### src/rtl/step_gen_pkg.sv
// step_gen_pkg: shared types and constants for the step enable generator.
// State encoding, default parameters and counter widths.
package step_gen_pkg;

  typedef enum logic [1:0] {
    IDLE       = 2'd0,
    DB_PRESS   = 2'd1,
    PRESSED    = 2'd2,
    DB_RELEASE = 2'd3
  } state_t;

  localparam int unsigned DEF_DEBOUNCE      = 16;
  localparam int unsigned DEF_REPEAT_DELAY  = 50000000;
  localparam int unsigned DEF_REPEAT_PERIOD = 10000000;

  localparam int DB_W  = 16;
  localparam int RPT_W = 32;
  localparam int CNT_W = 8;

endpackage

### src/rtl/sync_2ff.sv
// sync_2ff: two-flop synchronizer for one asynchronous level.
// Both flops clear to 0 on asynchronous active-low reset.
module sync_2ff (
  input  logic clk,
  input  logic rst,
  input  logic d,
  output logic q
);

  logic meta;

  // shift the raw level through two flops
  always_ff @(posedge clk or negedge rst) begin
    if (!rst) begin
      meta <= 1'b0;
      q    <= 1'b0;
    end else begin
      meta <= d;
      q    <= meta;
    end
  end

endmodule

### src/rtl/step_enable_gen.sv
// step_enable_gen: debounced push-button to one-cycle step enable.
// Optional auto-repeat is built when STEP_AUTO_REPEAT_EN is defined.
module step_enable_gen
  import step_gen_pkg::*;
#(
  parameter int unsigned DEBOUNCE_CYCLES = DEF_DEBOUNCE,
  parameter int unsigned REPEAT_DELAY    = DEF_REPEAT_DELAY,
  parameter int unsigned REPEAT_PERIOD   = DEF_REPEAT_PERIOD
) (
  input  logic             clk,
  input  logic             rst,
  input  logic             btn_in,
  input  logic             hold,
  output logic             step,
  output logic             btn_db,
  output logic [CNT_W-1:0] step_cnt
);

  localparam logic [DB_W-1:0] DB_MAX = DB_W'(DEBOUNCE_CYCLES);

  state_t          state;
  logic [DB_W-1:0] db_cnt;
  logic [DB_W-1:0] db_nxt;
  logic            btn_s;
  logic            entry_fire;
  logic            rpt_fire;
  logic            fire;

  sync_2ff u_sync (
    .clk (clk),
    .rst (rst),
    .d   (btn_in),
    .q   (btn_s)
  );

  // press accepted on the edge the counter reaches its limit
  always_comb begin
    db_nxt     = db_cnt + 1'b1;
    entry_fire = (state == DB_PRESS) && btn_s
                 && (db_nxt == DB_MAX);
    fire       = entry_fire || rpt_fire;
  end

`ifdef STEP_AUTO_REPEAT_EN
  localparam logic [RPT_W-1:0] RPT_DLY = RPT_W'(REPEAT_DELAY);
  localparam logic [RPT_W-1:0] RPT_PER = RPT_W'(REPEAT_PERIOD);

  logic [RPT_W-1:0] rpt_cnt;
  logic [RPT_W-1:0] rpt_nxt;
  logic [RPT_W-1:0] rpt_lim;
  logic             rpt_first;
  logic             rpt_act;

  // first repeat waits the long delay, later ones the period
  always_comb begin
    rpt_act  = (state == PRESSED) || (state == DB_RELEASE);
    rpt_nxt  = rpt_cnt + 1'b1;
    rpt_lim  = rpt_first ? RPT_DLY : RPT_PER;
    rpt_fire = rpt_act && (rpt_nxt == rpt_lim);
  end

  // repeat timer runs regardless of hold; cleared outside a press
  always_ff @(posedge clk or negedge rst) begin
    if (!rst) begin
      rpt_cnt   <= '0;
      rpt_first <= 1'b1;
    end else if (entry_fire) begin
      rpt_cnt   <= '0;
      rpt_first <= 1'b1;
    end else if (rpt_fire) begin
      rpt_cnt   <= '0;
      rpt_first <= 1'b0;
    end else if (rpt_act) begin
      rpt_cnt   <= rpt_nxt;
    end else begin
      rpt_cnt   <= '0;
      rpt_first <= 1'b1;
    end
  end
`else
  assign rpt_fire = 1'b0;
`endif

  // debounce FSM with registered step, level and pulse count
  always_ff @(posedge clk or negedge rst) begin
    if (!rst) begin
      state    <= IDLE;
      db_cnt   <= '0;
      step     <= 1'b0;
      btn_db   <= 1'b0;
      step_cnt <= '0;
    end else begin
      step <= 1'b0;
      if (fire && !hold) begin
        step     <= 1'b1;
        step_cnt <= step_cnt + 1'b1;
      end
      unique case (state)
        IDLE: begin
          if (btn_s) begin
            state  <= DB_PRESS;
            db_cnt <= DB_W'(1);
          end
        end
        DB_PRESS: begin
          if (!btn_s) begin
            state  <= IDLE;
            db_cnt <= '0;
          end else if (db_nxt == DB_MAX) begin
            state  <= PRESSED;
            db_cnt <= '0;
            btn_db <= 1'b1;
          end else begin
            db_cnt <= db_nxt;
          end
        end
        PRESSED: begin
          if (!btn_s) begin
            state  <= DB_RELEASE;
            db_cnt <= DB_W'(1);
          end
        end
        DB_RELEASE: begin
          if (btn_s) begin
            state  <= PRESSED;
            db_cnt <= '0;
          end else if (db_nxt == DB_MAX) begin
            state  <= IDLE;
            db_cnt <= '0;
            btn_db <= 1'b0;
          end else begin
            db_cnt <= db_nxt;
          end
        end
        default: begin
          state  <= IDLE;
          db_cnt <= '0;
        end
      endcase
    end
  end

endmodule

### config.mk
export PLATFORM = asap7
export DESIGN_NAME = step_enable_gen
export DESIGN_NICKNAME = d
export VERILOG_FILES = /design/src/rtl/step_gen_pkg.sv /design/src/rtl/sync_2ff.sv /design/src/rtl/step_enable_gen.sv
export SDC_FILE = /design/constraint.sdc
export NUM_CORES = 1
export LEC_CHECK = 0
export BUFFER_PORTS_ARGS = -buffer_cell BUFx4_ASAP7_75t_R
export CAP_MARGIN = 0
export CORE_ASPECT_RATIO = 1.4
export CORE_MARGIN = 1
export CORE_UTILIZATION = 40
export CORNER = BC
export CTS_CLUSTER_DIAMETER = 5
export CTS_CLUSTER_SIZE = 14
export DETAILED_ROUTE_END_ITERATION = 6
export PLACE_DENSITY = 0.61
export RECOVER_POWER = 25
export SLEW_MARGIN = 20
export SYNTH_ARGS = -nofsm -noshare
export SYNTH_HDL_FRONTEND = slang
export SYNTH_HIERARCHICAL = 1
export SYNTH_MINIMUM_KEEP_SIZE = 0
export SYNTH_SLANG_ARGS = --single-unit
### constraint.sdc
# times in ps, capacitances in fF
create_clock -name clk -period 280 [get_ports clk]
set_clock_uncertainty 10 [all_clocks]
set_input_delay 0 -clock clk [delete_from_list [all_inputs] [get_ports clk]]
set_output_delay 0 -clock clk [all_outputs]
set_load 0.5 [all_outputs]
==> key figures, run 1 <==
Global routing
  – GRT busiest layer: M3
  – Vias in the first global route: 1662
  – GR Util M2: 0.100
  – Gr ovfl total: 0
  – GRT M4 Usage: 0.0193
  – All-Layer GR Usage: 0.0591
  – Largest net degree at the start of global routing: 31
  – First-pass GRT wire length: 726 um
  – M3 Resource Use GR: 0.143

Synthesis
  – Number of synthesized register bits: 30
  – Synth Instances: 166
  – Largest family of logic cells by synthesized area: simple AND/OR/NAND/NOR gates
  – Adder-Cell Fraction of Synth Area: 0
  – Synth warn: 33
  – Simple-Gate Fraction of Synth Area: 0.208
  – XOR/XNOR share of the synthesized area: 0.0555
  – Compound-Gate Fraction of Synth Area: 0.189
  – Register area share after synthesis: 0.471
  – Syn Area/Cell: 0.146 um^2
  – Synth Cell Area: 24.2 um^2
  – Synth cell types: 29

Worst setup path
  – Worst Path Max Fanout: 10
  – Worst reg2reg setup slack: 9 ps
  – Worst Setup SP: db_cnt[3]
  – Path depth of the worst reg2reg path: 6
  – Critical path capture point: step_cnt[3]
  – Reg2Reg Launch Point: db_cnt[3]
  – Critical Path RT: 294 ps
  – Critical path type: reg2reg
  – CP Launch Type: register
  – Critical path capture point type: register
  – Critical path arrival: 284 ps
  – FF-to-FF End: step_cnt[3]

Cells and area
  – Finished Layout Cells: 293
  – Share of cells above drive strength 1: 0.295
  – Fin nets: 230
  – Finished Core Util: 0.521
  – N_diodes: 0
  – Design Area, Final: 30.3 um^2
  – Area grow syn2layout: 25.6%

Die
  – Core Rows: 33
  – Chip Width: 8.57 um
  – Std-Cell Core Area: 58.2 um^2
  – Die Y: 11.2 um
  – # IOs: 14
  – Initial Util: 0.415
  – Die Area: 95.9 um^2

Clocking
  – Clock buffer count from CTS: 5
  – Worst-path clk slew: 22 ps
  – Postcts setup bufs: 0
  – Clock root cell: BUFx2
  – CTS tree: built
  – H-tree Lvls: 2
  – Clk sinks: 30
  – Clk Latency, worst-skew pair: 37 ps
  – Worst-case clock buffer depth: 2

Drt
  – DR vias/cell: 5.61
  – Remaining DRCs: 0
  – 1st-iter DRT viols: 64
  – Routed WL: 432 um
  – Vias: 1644
  – Routed Antenna Nets: 0
  – Wire per inst: 1.47 um
  – DR pass1 iterations: 3

STA
  – Unrepaired setup endpoints after global routing: no
  – Setup TNS: 0 ps
  – Hold Fails Final Rpt: 0
  – Final setup viols: 0
  – Fin. max-slew vios: 0
  – Fin crit period: 271 ps
  – Least-Margin Pin Slew: 94.5 ps
  – Fin crit share: 0.967
  – FMAX: 3.69 GHz
  – Slew HR: 0.705

Run
  – Maxcap violations: 0

Hold path
  – HP Class: in2reg
  – Hold Path Depth: 5

Placed design
  – Area after DPL: 28.8 um^2
  – # port buffers: 13
  – Gpl congestion: 0.562
  – Placed Instances: 276
  – HPWL after DPL: 324 um

Power and ir drop
  – Pint: 0.198 mW
  – Switching Share: 0.297
  – Gate power share: 0.148
  – Pwr dens: 9290 mW/mm^2
  – Clock group share of total power: 0.445
  – P_leak: 15.0 nW
  – VDD IR-drop max: 2330 uV
  – Sequential share of power: 0.406
  – P_sw: 0.0836 mW
  – Power Total: 0.282 mW

Outcome
  – Status: complete, no violations
## layer usage
metal	up-vias	part of all wire	routed length [um]
M4	11	0.060	26
M5	0	0.028	12
M2	926	0.34	145
M6	0	0	0
M7	-	0	0
M1	640	-	-
M3	67	0.57	248
## registers in the layout, summed over array words and instances (netlist names)
| signal | flops |
|---|---|
| step_cnt | 8 |
| step | 1 |
| u_sync/q | 1 |
| btn_db | 1 |
| db_cnt | 16 |
| state | 2 |
| u_sync/meta | 1 |
## cell usage in the layout, fill, tap and decap left out, drive strengths merged
| master | n |
|---|---|
| BUF | 39 |
| DFFASRHQN | 30 |
| TIEHI | 30 |
| INV | 26 |
| AO21 | 19 |
| OAI21 | 10 |
| OR3 | 9 |
| NOR2 | 8 |
| OA21 | 7 |
| XNOR2 | 7 |
| AND3 | 6 |
| OR4 | 6 |
| NAND2 | 5 |
| OR2 | 5 |
| AND4 | 4 |
| AND2 | 4 |
| AO32 | 3 |
| OR5 | 3 |
| OA31 | 2 |
| AOI21 | 2 |
| NOR3 | 1 |
| XOR2 | 1 |
## power by group through the flow
stage                     combinational, mW  clock (mW)  sequential (mW)
final                                0.0418       0.126            0.114
after global routing                 0.0442       0.132            0.115
after CTS                            0.0418       0.127            0.115
after detailed placement             0.0390           0            0.118
after global placement               0.0384           0            0.118
after floorplan                      0.0264           0            0.118
## Yosys cell counts, drive strengths merged
master / count / area share
DFFASRHQN: 30 / 0.47
INV: 26 / 0.049
AO21: 19 / 0.069
OAI21: 10 / 0.048
OR3: 9 / 0.033
NOR2: 8 / 0.031
OA21: 7 / 0.030
XNOR2: 7 / 0.049
AND3: 6 / 0.022
BUF: 6 / 0.024
OR4: 6 / 0.026
NAND2: 5 / 0.018
OR2: 5 / 0.019
AND2: 4 / 0.014
AND4: 4 / 0.017
AO32: 3 / 0.014
OR5: 3 / 0.015
AOI21: 2 / 0.0097
OA31: 2 / 0.018
TIEHI: 2 / 0.0036
NOR3: 1 / 0.012
XOR2: 1 / 0.0066
## worst min path at each step
stage / start / end / slack [ps]
after floorplan: rst / btn_db / -27
after global placement: btn_in / u_sync/meta / -4
after detailed placement: btn_in / u_sync/meta / -4
after CTS: btn_in / u_sync/meta / 2
after global routing: btn_in / u_sync/meta / 2
final: btn_in / u_sync/meta / 4
## logic make-up (layout without fill, tap and decap cells)
logic type                Yosys count  after routing
AOI/OAI and AO/OA                  43             43
buffers and inverters              32             65
DFF                                30             30
and+or+nand+nor                    51             51
xor gates and xnor gates            8              8
other                               2             30
## per-stage QoR
stage          worst slack, ps  hold slack [ps]
2_1_floorplan             36.0            -26.9
3_3_place_gp              17.1            -3.64
3_5_place_dp              13.5            -3.66
4_1_cts                   9.16             1.52
5_1_grt                   2.42             1.91
6_report                  9.14             3.89
## critical path, cell delays in order, from the launching register on
cell	delay, ps
DFFASRHQNx1	53
OR5x1	52
OR4x2	44
AOI21x1	16
OR4x1	41
OR3x1	24
XNOR2x1	16
## repair_timing
item	4_1_cts	5_1_grt
hold endpoints to repair	34	0
setup endpoints to repair	0	0
gates resized for setup	0	0
hold buffers	9	0
## layout make-up
class	count	area [um^2]
tie cells	30	1.31
fillers	304	27.9
multi-input cells	102	10.9
repair buffers	31	2.77
clock buffers	8	0.846
flip-flops and latches	30	11.4
well taps	66	1.92
inverters	26	1.20
No activity file was read; power rests on OpenSTA's default activity.
==> inputs of run 2 (changes only) <==
clock period = 299 ps   (was 280 ps; I/O delays follow)
==> run 2 against run 1 <==
  * Register-to-register slack improved by 14 ps
  * Cell count down 2.7%
  * Die area is the same
  * Critical endpoint unchanged
==> key figures, run 2 (same netlist as run 1, synthesis figures left out) <==
Drt
  – Routed WL: 416 um (-3.7%)
  – DR vias/cell: 5.62 (+0.12%)
  – 1st-iter DRT viols: 28 (-56%)
  – Wire per inst: 1.46 um (-1.0%)
  – Vias: 1601 (-2.6%)
  – Routed Antenna Nets: 0 (unchanged)
  – Routed wl M3: 234 um (-5.6%)
  – Routed M2 length: 139 um (-4.1%)
  – M4 Wirelength: 32 um (+23%)
  – Remaining DRCs: 0 (unchanged)
  – DR pass1 iterations: 3 (unchanged)

STA
  – FMAX: 3.62 GHz (-1.9%)
  – Setup TNS: 0 ps (unchanged)
  – Slew HR: 0.700 (-0.00423)
  – Hold Fails Final Rpt: 0 (unchanged)
  – Fin. max-slew vios: 0 (unchanged)
  – Final setup viols: 0 (unchanged)
  – Fin crit share: 0.924 (-0.0437)
  – Least-Margin Pin Slew: 95.9 ps (+1.35 ps)
  – Final worst slack: 22.8 ps (+13.7 ps)
  – Unrepaired setup endpoints after global routing: no
  – Fin crit period: 276 ps (+5.31 ps)

Cells and area
  – Reg with most FFs: db_cnt
  – Finished Layout Cells: 285 (-2.7%)
  – Most frequent cells in the layout: DFFASRHQNx1 (30), TIEHIx1 (30), INVx1 (24)
  – Regs by FF count: db_cnt: 16 flops, step_cnt: 8 flops, state: 2 flops
  – Area grow syn2layout: 21.7%
  – Fin nets: 222 (-3.5%)
  – Finished Core Util: 0.505 (-0.0163)
  – Largest register FFs: 16 (unchanged)
  – N_diodes: 0 (unchanged)
  – Share of cells above drive strength 1: 0.269 (-0.0257)

Placed design
  – HPWL after DPL: 311 um (-4.0%)
  – Gpl congestion: 0.539 (-4.0%)
  – # port buffers: 13 (unchanged)
  – Dpl ws: 26.3 ps (+12.8 ps)
  – Placed Instances: 268 (-2.9%)

Run
  – Maxcap violations: 0 (unchanged)

Clocking
  – H-tree Lvls: 2 (unchanged)
  – Clk sinks: 30 (unchanged)
  – PostCTS Resize Cnt: 0 (unchanged)
  – Worst-case clock buffer depth: 2 (unchanged)
  – Clk Latency, worst-skew pair: 38 ps (+2 ps)
  – CTS tree: built
  – Clock buffer count from CTS: 5 (unchanged)
  – Clock root cell: BUFx2
  – Worst-path clk slew: 22 ps (about the same)

Worst setup path
  – Worst Path Max Fanout: 10 (unchanged)
  – Critical path arrival: 292 ps (+7 ps)
  – Critical path capture point type: register
  – Critical path type: reg2reg
  – Critical Path RT: 314 ps (+21 ps)
  – Crit-path slowest cell: OR5x1
  – CP Launch Type: register
  – Crit-path max cell delay: 56 ps (+3 ps)
  – Crit path buf inv count: 0 (unchanged)
  – Crit path cell chain: OR5x1, OR4x2, AOI21x1, OR4x1, OR3x1, XNOR2x1
  – Crit path max-delay family: simple AND/OR/NAND/NOR gates

Global routing
  – Vias in the first global route: 1587 (-4.5%)
  – Largest net degree at the start of global routing: 31 (unchanged)
  – Gr ovfl total: 0 (unchanged)
  – First-pass GRT wire length: 721 um (-0.69%)
  – All-Layer GR Usage: 0.0581 (-0.00105)

Die
  – Core Rows: 33 (unchanged)
  – Initial Util: 0.415 (unchanged)
  – Chip Width: 8.57 um (unchanged)
  – Die Y: 11.2 um (unchanged)
  – Std-Cell Core Area: 58.2 um^2 (unchanged)
  – # IOs: 14 (unchanged)
  – Die Area: 95.9 um^2 (unchanged)

Power and ir drop
  – Power Total: 0.232 mW (-18%)
  – P_leak: 13.7 nW (-8.7%)
  – VDD IR-drop max: 2290 uV (-1.5%)
  – Pwr dens: 7910 mW/mm^2 (-15%)

Hold path
  – HP Class: in2reg

Outcome
  – Status: complete, no violations
==> run 2: cell count changes in the layout (fill, tap and decap cells not counted) <==
cell / previous run / this run
BUFx12: 1 / 0
BUFx8: 1 / 0
BUFx3: 9 / 1
INVx4: 0 / 1
INVx3: 2 / 3
==> run 2: cell type report <==
type                       count  area [um^2]
inverter                      26         1.20
clock buffer                   6        0.437
tap                           66         1.92
clock inverter                 2        0.160
tie                           30         1.31
timing repair buffer          23         2.07
fill                         298         28.8
sequential                    30         11.4
multi-input combinational    102         10.9
==> run 2: where the power goes <==
part           switching (mW)  internal (mW)
logic                  0.0193         0.0164
clock network          0.0578         0.0307
registers             0.00514          0.103
==> run 2: metrics by stage <==
step / hold WS (ps) / cell area (um^2)
after floorplan: -26.9 / 25.4
after global placement: -3.64 / 28.1
after detailed placement: -3.69 / 28.1
after CTS: 0.692 / 29.4
after global routing: 0.480 / 29.4
final: 1.41 / 29.4
==> run 2: layer usage <==
metal	GRT usage	share of wire
M7	0	0
M6	0	0
M5	0.0184	0.024
M4	0.0214	0.077
M3	0.132	0.56
M2	0.109	0.33
==> run 2: worst paths after layout <==
| path | startpoint | end | slack (ps) | depth (start not counted) |
|---|---|---|---|---|
| worst max-delay path | db_cnt[3] | step_cnt[3] | 23 | 6 |
| worst min-delay path | hold | step | 1 | 5 |
| worst max register to register | db_cnt[3] | step_cnt[3] | 23 | 6 |
| worst min register to register | u_sync/meta | u_sync/q | 25 | 1 |
| max in group asynchronous | rst | db_cnt[1] | 253 | 4 |
| min in group asynchronous | rst | db_cnt[15] | 3 | 4 |
==> run 2: what timing repair did <==
item / 4_1_cts / 5_1_grt
setup buffers: 0 / 0
hold buffers: 9 / 0
endpoints found under the hold margin: 34 / 0
==> run 2: worst reg2reg max path, delay by kind of cell, from the launching register on <==
family | cells | stage delay [ps]
compound gates | 1 | 17
flops | 1 | 53
xor+xnor | 1 | 17
simple gates | 4 | 168
==> inputs of run 3 (changes only) <==
==> constraint.sdc (replaced) <==
# times in ps, capacitances in fF
create_clock -name clk -period 299 [get_ports clk]
set_clock_uncertainty 10 [all_clocks]
set_input_delay 44.85 -clock clk [delete_from_list [all_inputs] [get_ports clk]]
set_output_delay 44.85 -clock clk [all_outputs]
set_load 0.5 [all_outputs]
==> run 3 against run 2 <==
  * Clock power decreased by 0.5%
  * Power down 1.2%
  * Fmax up 0.43%
  * Count of clock-buffer cells in the layout did not move
  * Die area is the same
  * Routed wire length fell by 1.9%
  * Setup slack better by 1.2 ps
  * Via count is 1.7% lower
  * Worst hold slack improved by 8.5 ps
  * Flip-flop and latch count unchanged
==> key figures, run 3 (same netlist as run 1, synthesis figures left out) <==
Global routing
  – All-Layer GR Usage: 0.0572 (-0.000822)
  – First-pass GRT wire length: 709 um (-1.7%)
  – Largest net degree at the start of global routing: 31 (unchanged)
  – Vias in the first global route: 1544 (-2.7%)
  – Gr ovfl total: 0 (unchanged)

Power and ir drop
  – Switching Share: 0.354 (about the same)
  – VDD IR-drop max: 2290 uV (about the same)
  – Pint: 0.148 mW (-1.3%)
  – Gate power share: 0.145 (-0.009)
  – P_sw: 0.0814 mW (-1.1%)
  – Pwr dens: 7980 mW/mm^2 (+0.90%)
  – P_leak: 13.4 nW (-2.8%)
  – Sequential share of power: 0.471 (+0.006)
  – Clock group share of total power: 0.383 (+0.002)
  – Power Total: 0.230 mW (-1.2%)

Worst setup path
  – Crit-path max cell delay: 56 ps (about the same)
  – FF-to-FF End: step_cnt[3]
  – Worst Path Max Fanout: 10 (unchanged)
  – Worst reg2reg setup slack: 24 ps (about the same)
  – Path depth of the worst reg2reg path: 6 (unchanged)
  – Crit path cell chain: OR5x1, OR4x2, AOI21x1, OR4x1, OR3x1, XNOR2x1
  – Critical path capture point type: register
  – Critical Path RT: 314 ps (about the same)
  – Reg2Reg Launch Point: db_cnt[3]
  – Crit path buf inv count: 0 (unchanged)
  – Critical path type: reg2reg
  – Critical path arrival: 290 ps (about the same)
  – Crit path max-delay family: simple AND/OR/NAND/NOR gates
  – Crit-path slowest cell: OR5x1
  – CP Launch Type: register

STA
  – Slew HR: 0.697 (-0.00348)
  – Setup TNS: 0 ps (unchanged)
  – Unrepaired setup endpoints after global routing: no
  – Hold Fails Final Rpt: 0 (unchanged)
  – Fin. max-slew vios: 0 (unchanged)
  – Least-Margin Pin Slew: 97.0 ps (+1.12 ps)
  – Fin crit share: 0.920 (-0.00396)
  – Fin crit period: 275 ps (-1.18 ps)
  – Final worst slack: 24.0 ps (+1.18 ps)
  – FMAX: 3.64 GHz (+0.43%)
  – Worst hold slack: 9.94 ps (+8.52 ps)
  – Final setup viols: 0 (unchanged)

Cells and area
  – Design Area, Final: 28.8 um^2 (-2.1%)
  – Regs by FF count: db_cnt: 16 flops, step_cnt: 8 flops, state: 2 flops
  – N_diodes: 0 (unchanged)
  – Finished Core Util: 0.494 (-0.0105)
  – Largest register FFs: 16 (unchanged)
  – Fill count: 298 (unchanged)
  – Most frequent cells in the layout: DFFASRHQNx1 (30), TIEHIx1 (30), INVx1 (24)
  – Area grow syn2layout: 19.1%
  – Finished Layout Cells: 277 (-2.8%)
  – Fin nets: 214 (-3.6%)
  – Share of cells above drive strength 1: 0.242 (-0.0277)
  – Reg with most FFs: db_cnt

Placed design
  – Dpl ws: 26.3 ps (unchanged)
  – Placed Instances: 268 (unchanged)
  – # port buffers: 13 (unchanged)
  – Gpl congestion: 0.539 (unchanged)
  – Area after DPL: 28.1 um^2 (unchanged)
  – HPWL after DPL: 311 um (unchanged)

Die
  – Die Y: 11.2 um (unchanged)
  – Initial Util: 0.415 (unchanged)
  – Core Rows: 33 (unchanged)
  – Std-Cell Core Area: 58.2 um^2 (unchanged)
  – # IOs: 14 (unchanged)
  – Die Area: 95.9 um^2 (unchanged)
  – Chip Width: 8.57 um (unchanged)

Clocking
  – CTS tree: built
  – H-tree Lvls: 2 (unchanged)
  – Clock buffer count from CTS: 5 (unchanged)
  – Clk Latency, worst-skew pair: 38 ps (about the same)
  – Postcts setup bufs: 0 (unchanged)
  – Worst-path clk slew: 22 ps (about the same)
  – Clk sinks: 30 (unchanged)
  – Clock root cell: BUFx2
  – PostCTS Resize Cnt: 0 (unchanged)
  – Worst-case clock buffer depth: 2 (unchanged)

Drt
  – Routed wl M3: 226 um (-3.4%)
  – 1st-iter DRT viols: 23 (-18%)
  – M4 Wirelength: 31 um (-3.1%)
  – DR vias/cell: 5.68 (+1.2%)
  – Routed WL: 408 um (-1.9%)
  – Routed Antenna Nets: 0 (unchanged)
  – DR pass1 iterations: 2 (-1)
  – Wire per inst: 1.47 um (+0.91%)
  – Remaining DRCs: 0 (unchanged)
  – Vias: 1574 (-1.7%)
  – Routed M2 length: 140 um (+0.72%)

Run
  – Maxcap violations: 0 (unchanged)

Hold path
  – HP Class: in2async

Outcome
  – Status: complete, no violations
run 3: power groups by stage:
stage	combinational (mW)	sequential [mW]	clock, mW
final	0.0334	0.108	0.0881
after global routing	0.0353	0.109	0.0942
after CTS	0.0337	0.108	0.0900
after detailed placement	0.0333	0.111	0
after global placement	0.0328	0.111	0
after floorplan	0.0247	0.110	0
run 3: worst max-delay path by stage:
stage                          from          end  cells after the start
after floorplan           db_cnt[3]  step_cnt[3]                      8
after global placement    db_cnt[3]  step_cnt[3]                      6
after detailed placement  db_cnt[3]  step_cnt[3]                      6
after CTS                 db_cnt[3]  step_cnt[3]                      6
after global routing      db_cnt[1]  step_cnt[3]                      6
final                     db_cnt[3]  step_cnt[3]                      6
run 3: area by class of cell:
type	count	area, um^2	area share
flip-flops and latches	30	11.4	0.395
multi-input cells	102	10.9	0.379
well taps	66	1.92	0.0669
repair buffers	15	1.46	0.0507
tie cells	30	1.31	0.0456
inverters	26	1.20	0.0415
clock buffers	6	0.437	0.0152
clock inverters	2	0.160	0.00557
run 3: repair_timing:
item                                    CTS  global route
hold buffers                              1             0
endpoints found under the setup margin    0             0
hold endpoints to repair                  1             0
run 3: layer usage:
layer,share of wire,global-route usage
M7,0,0
M6,0,0
M5,0.022,0.0184
M4,0.076,0.0218
M3,0.55,0.128
M2,0.34,0.109
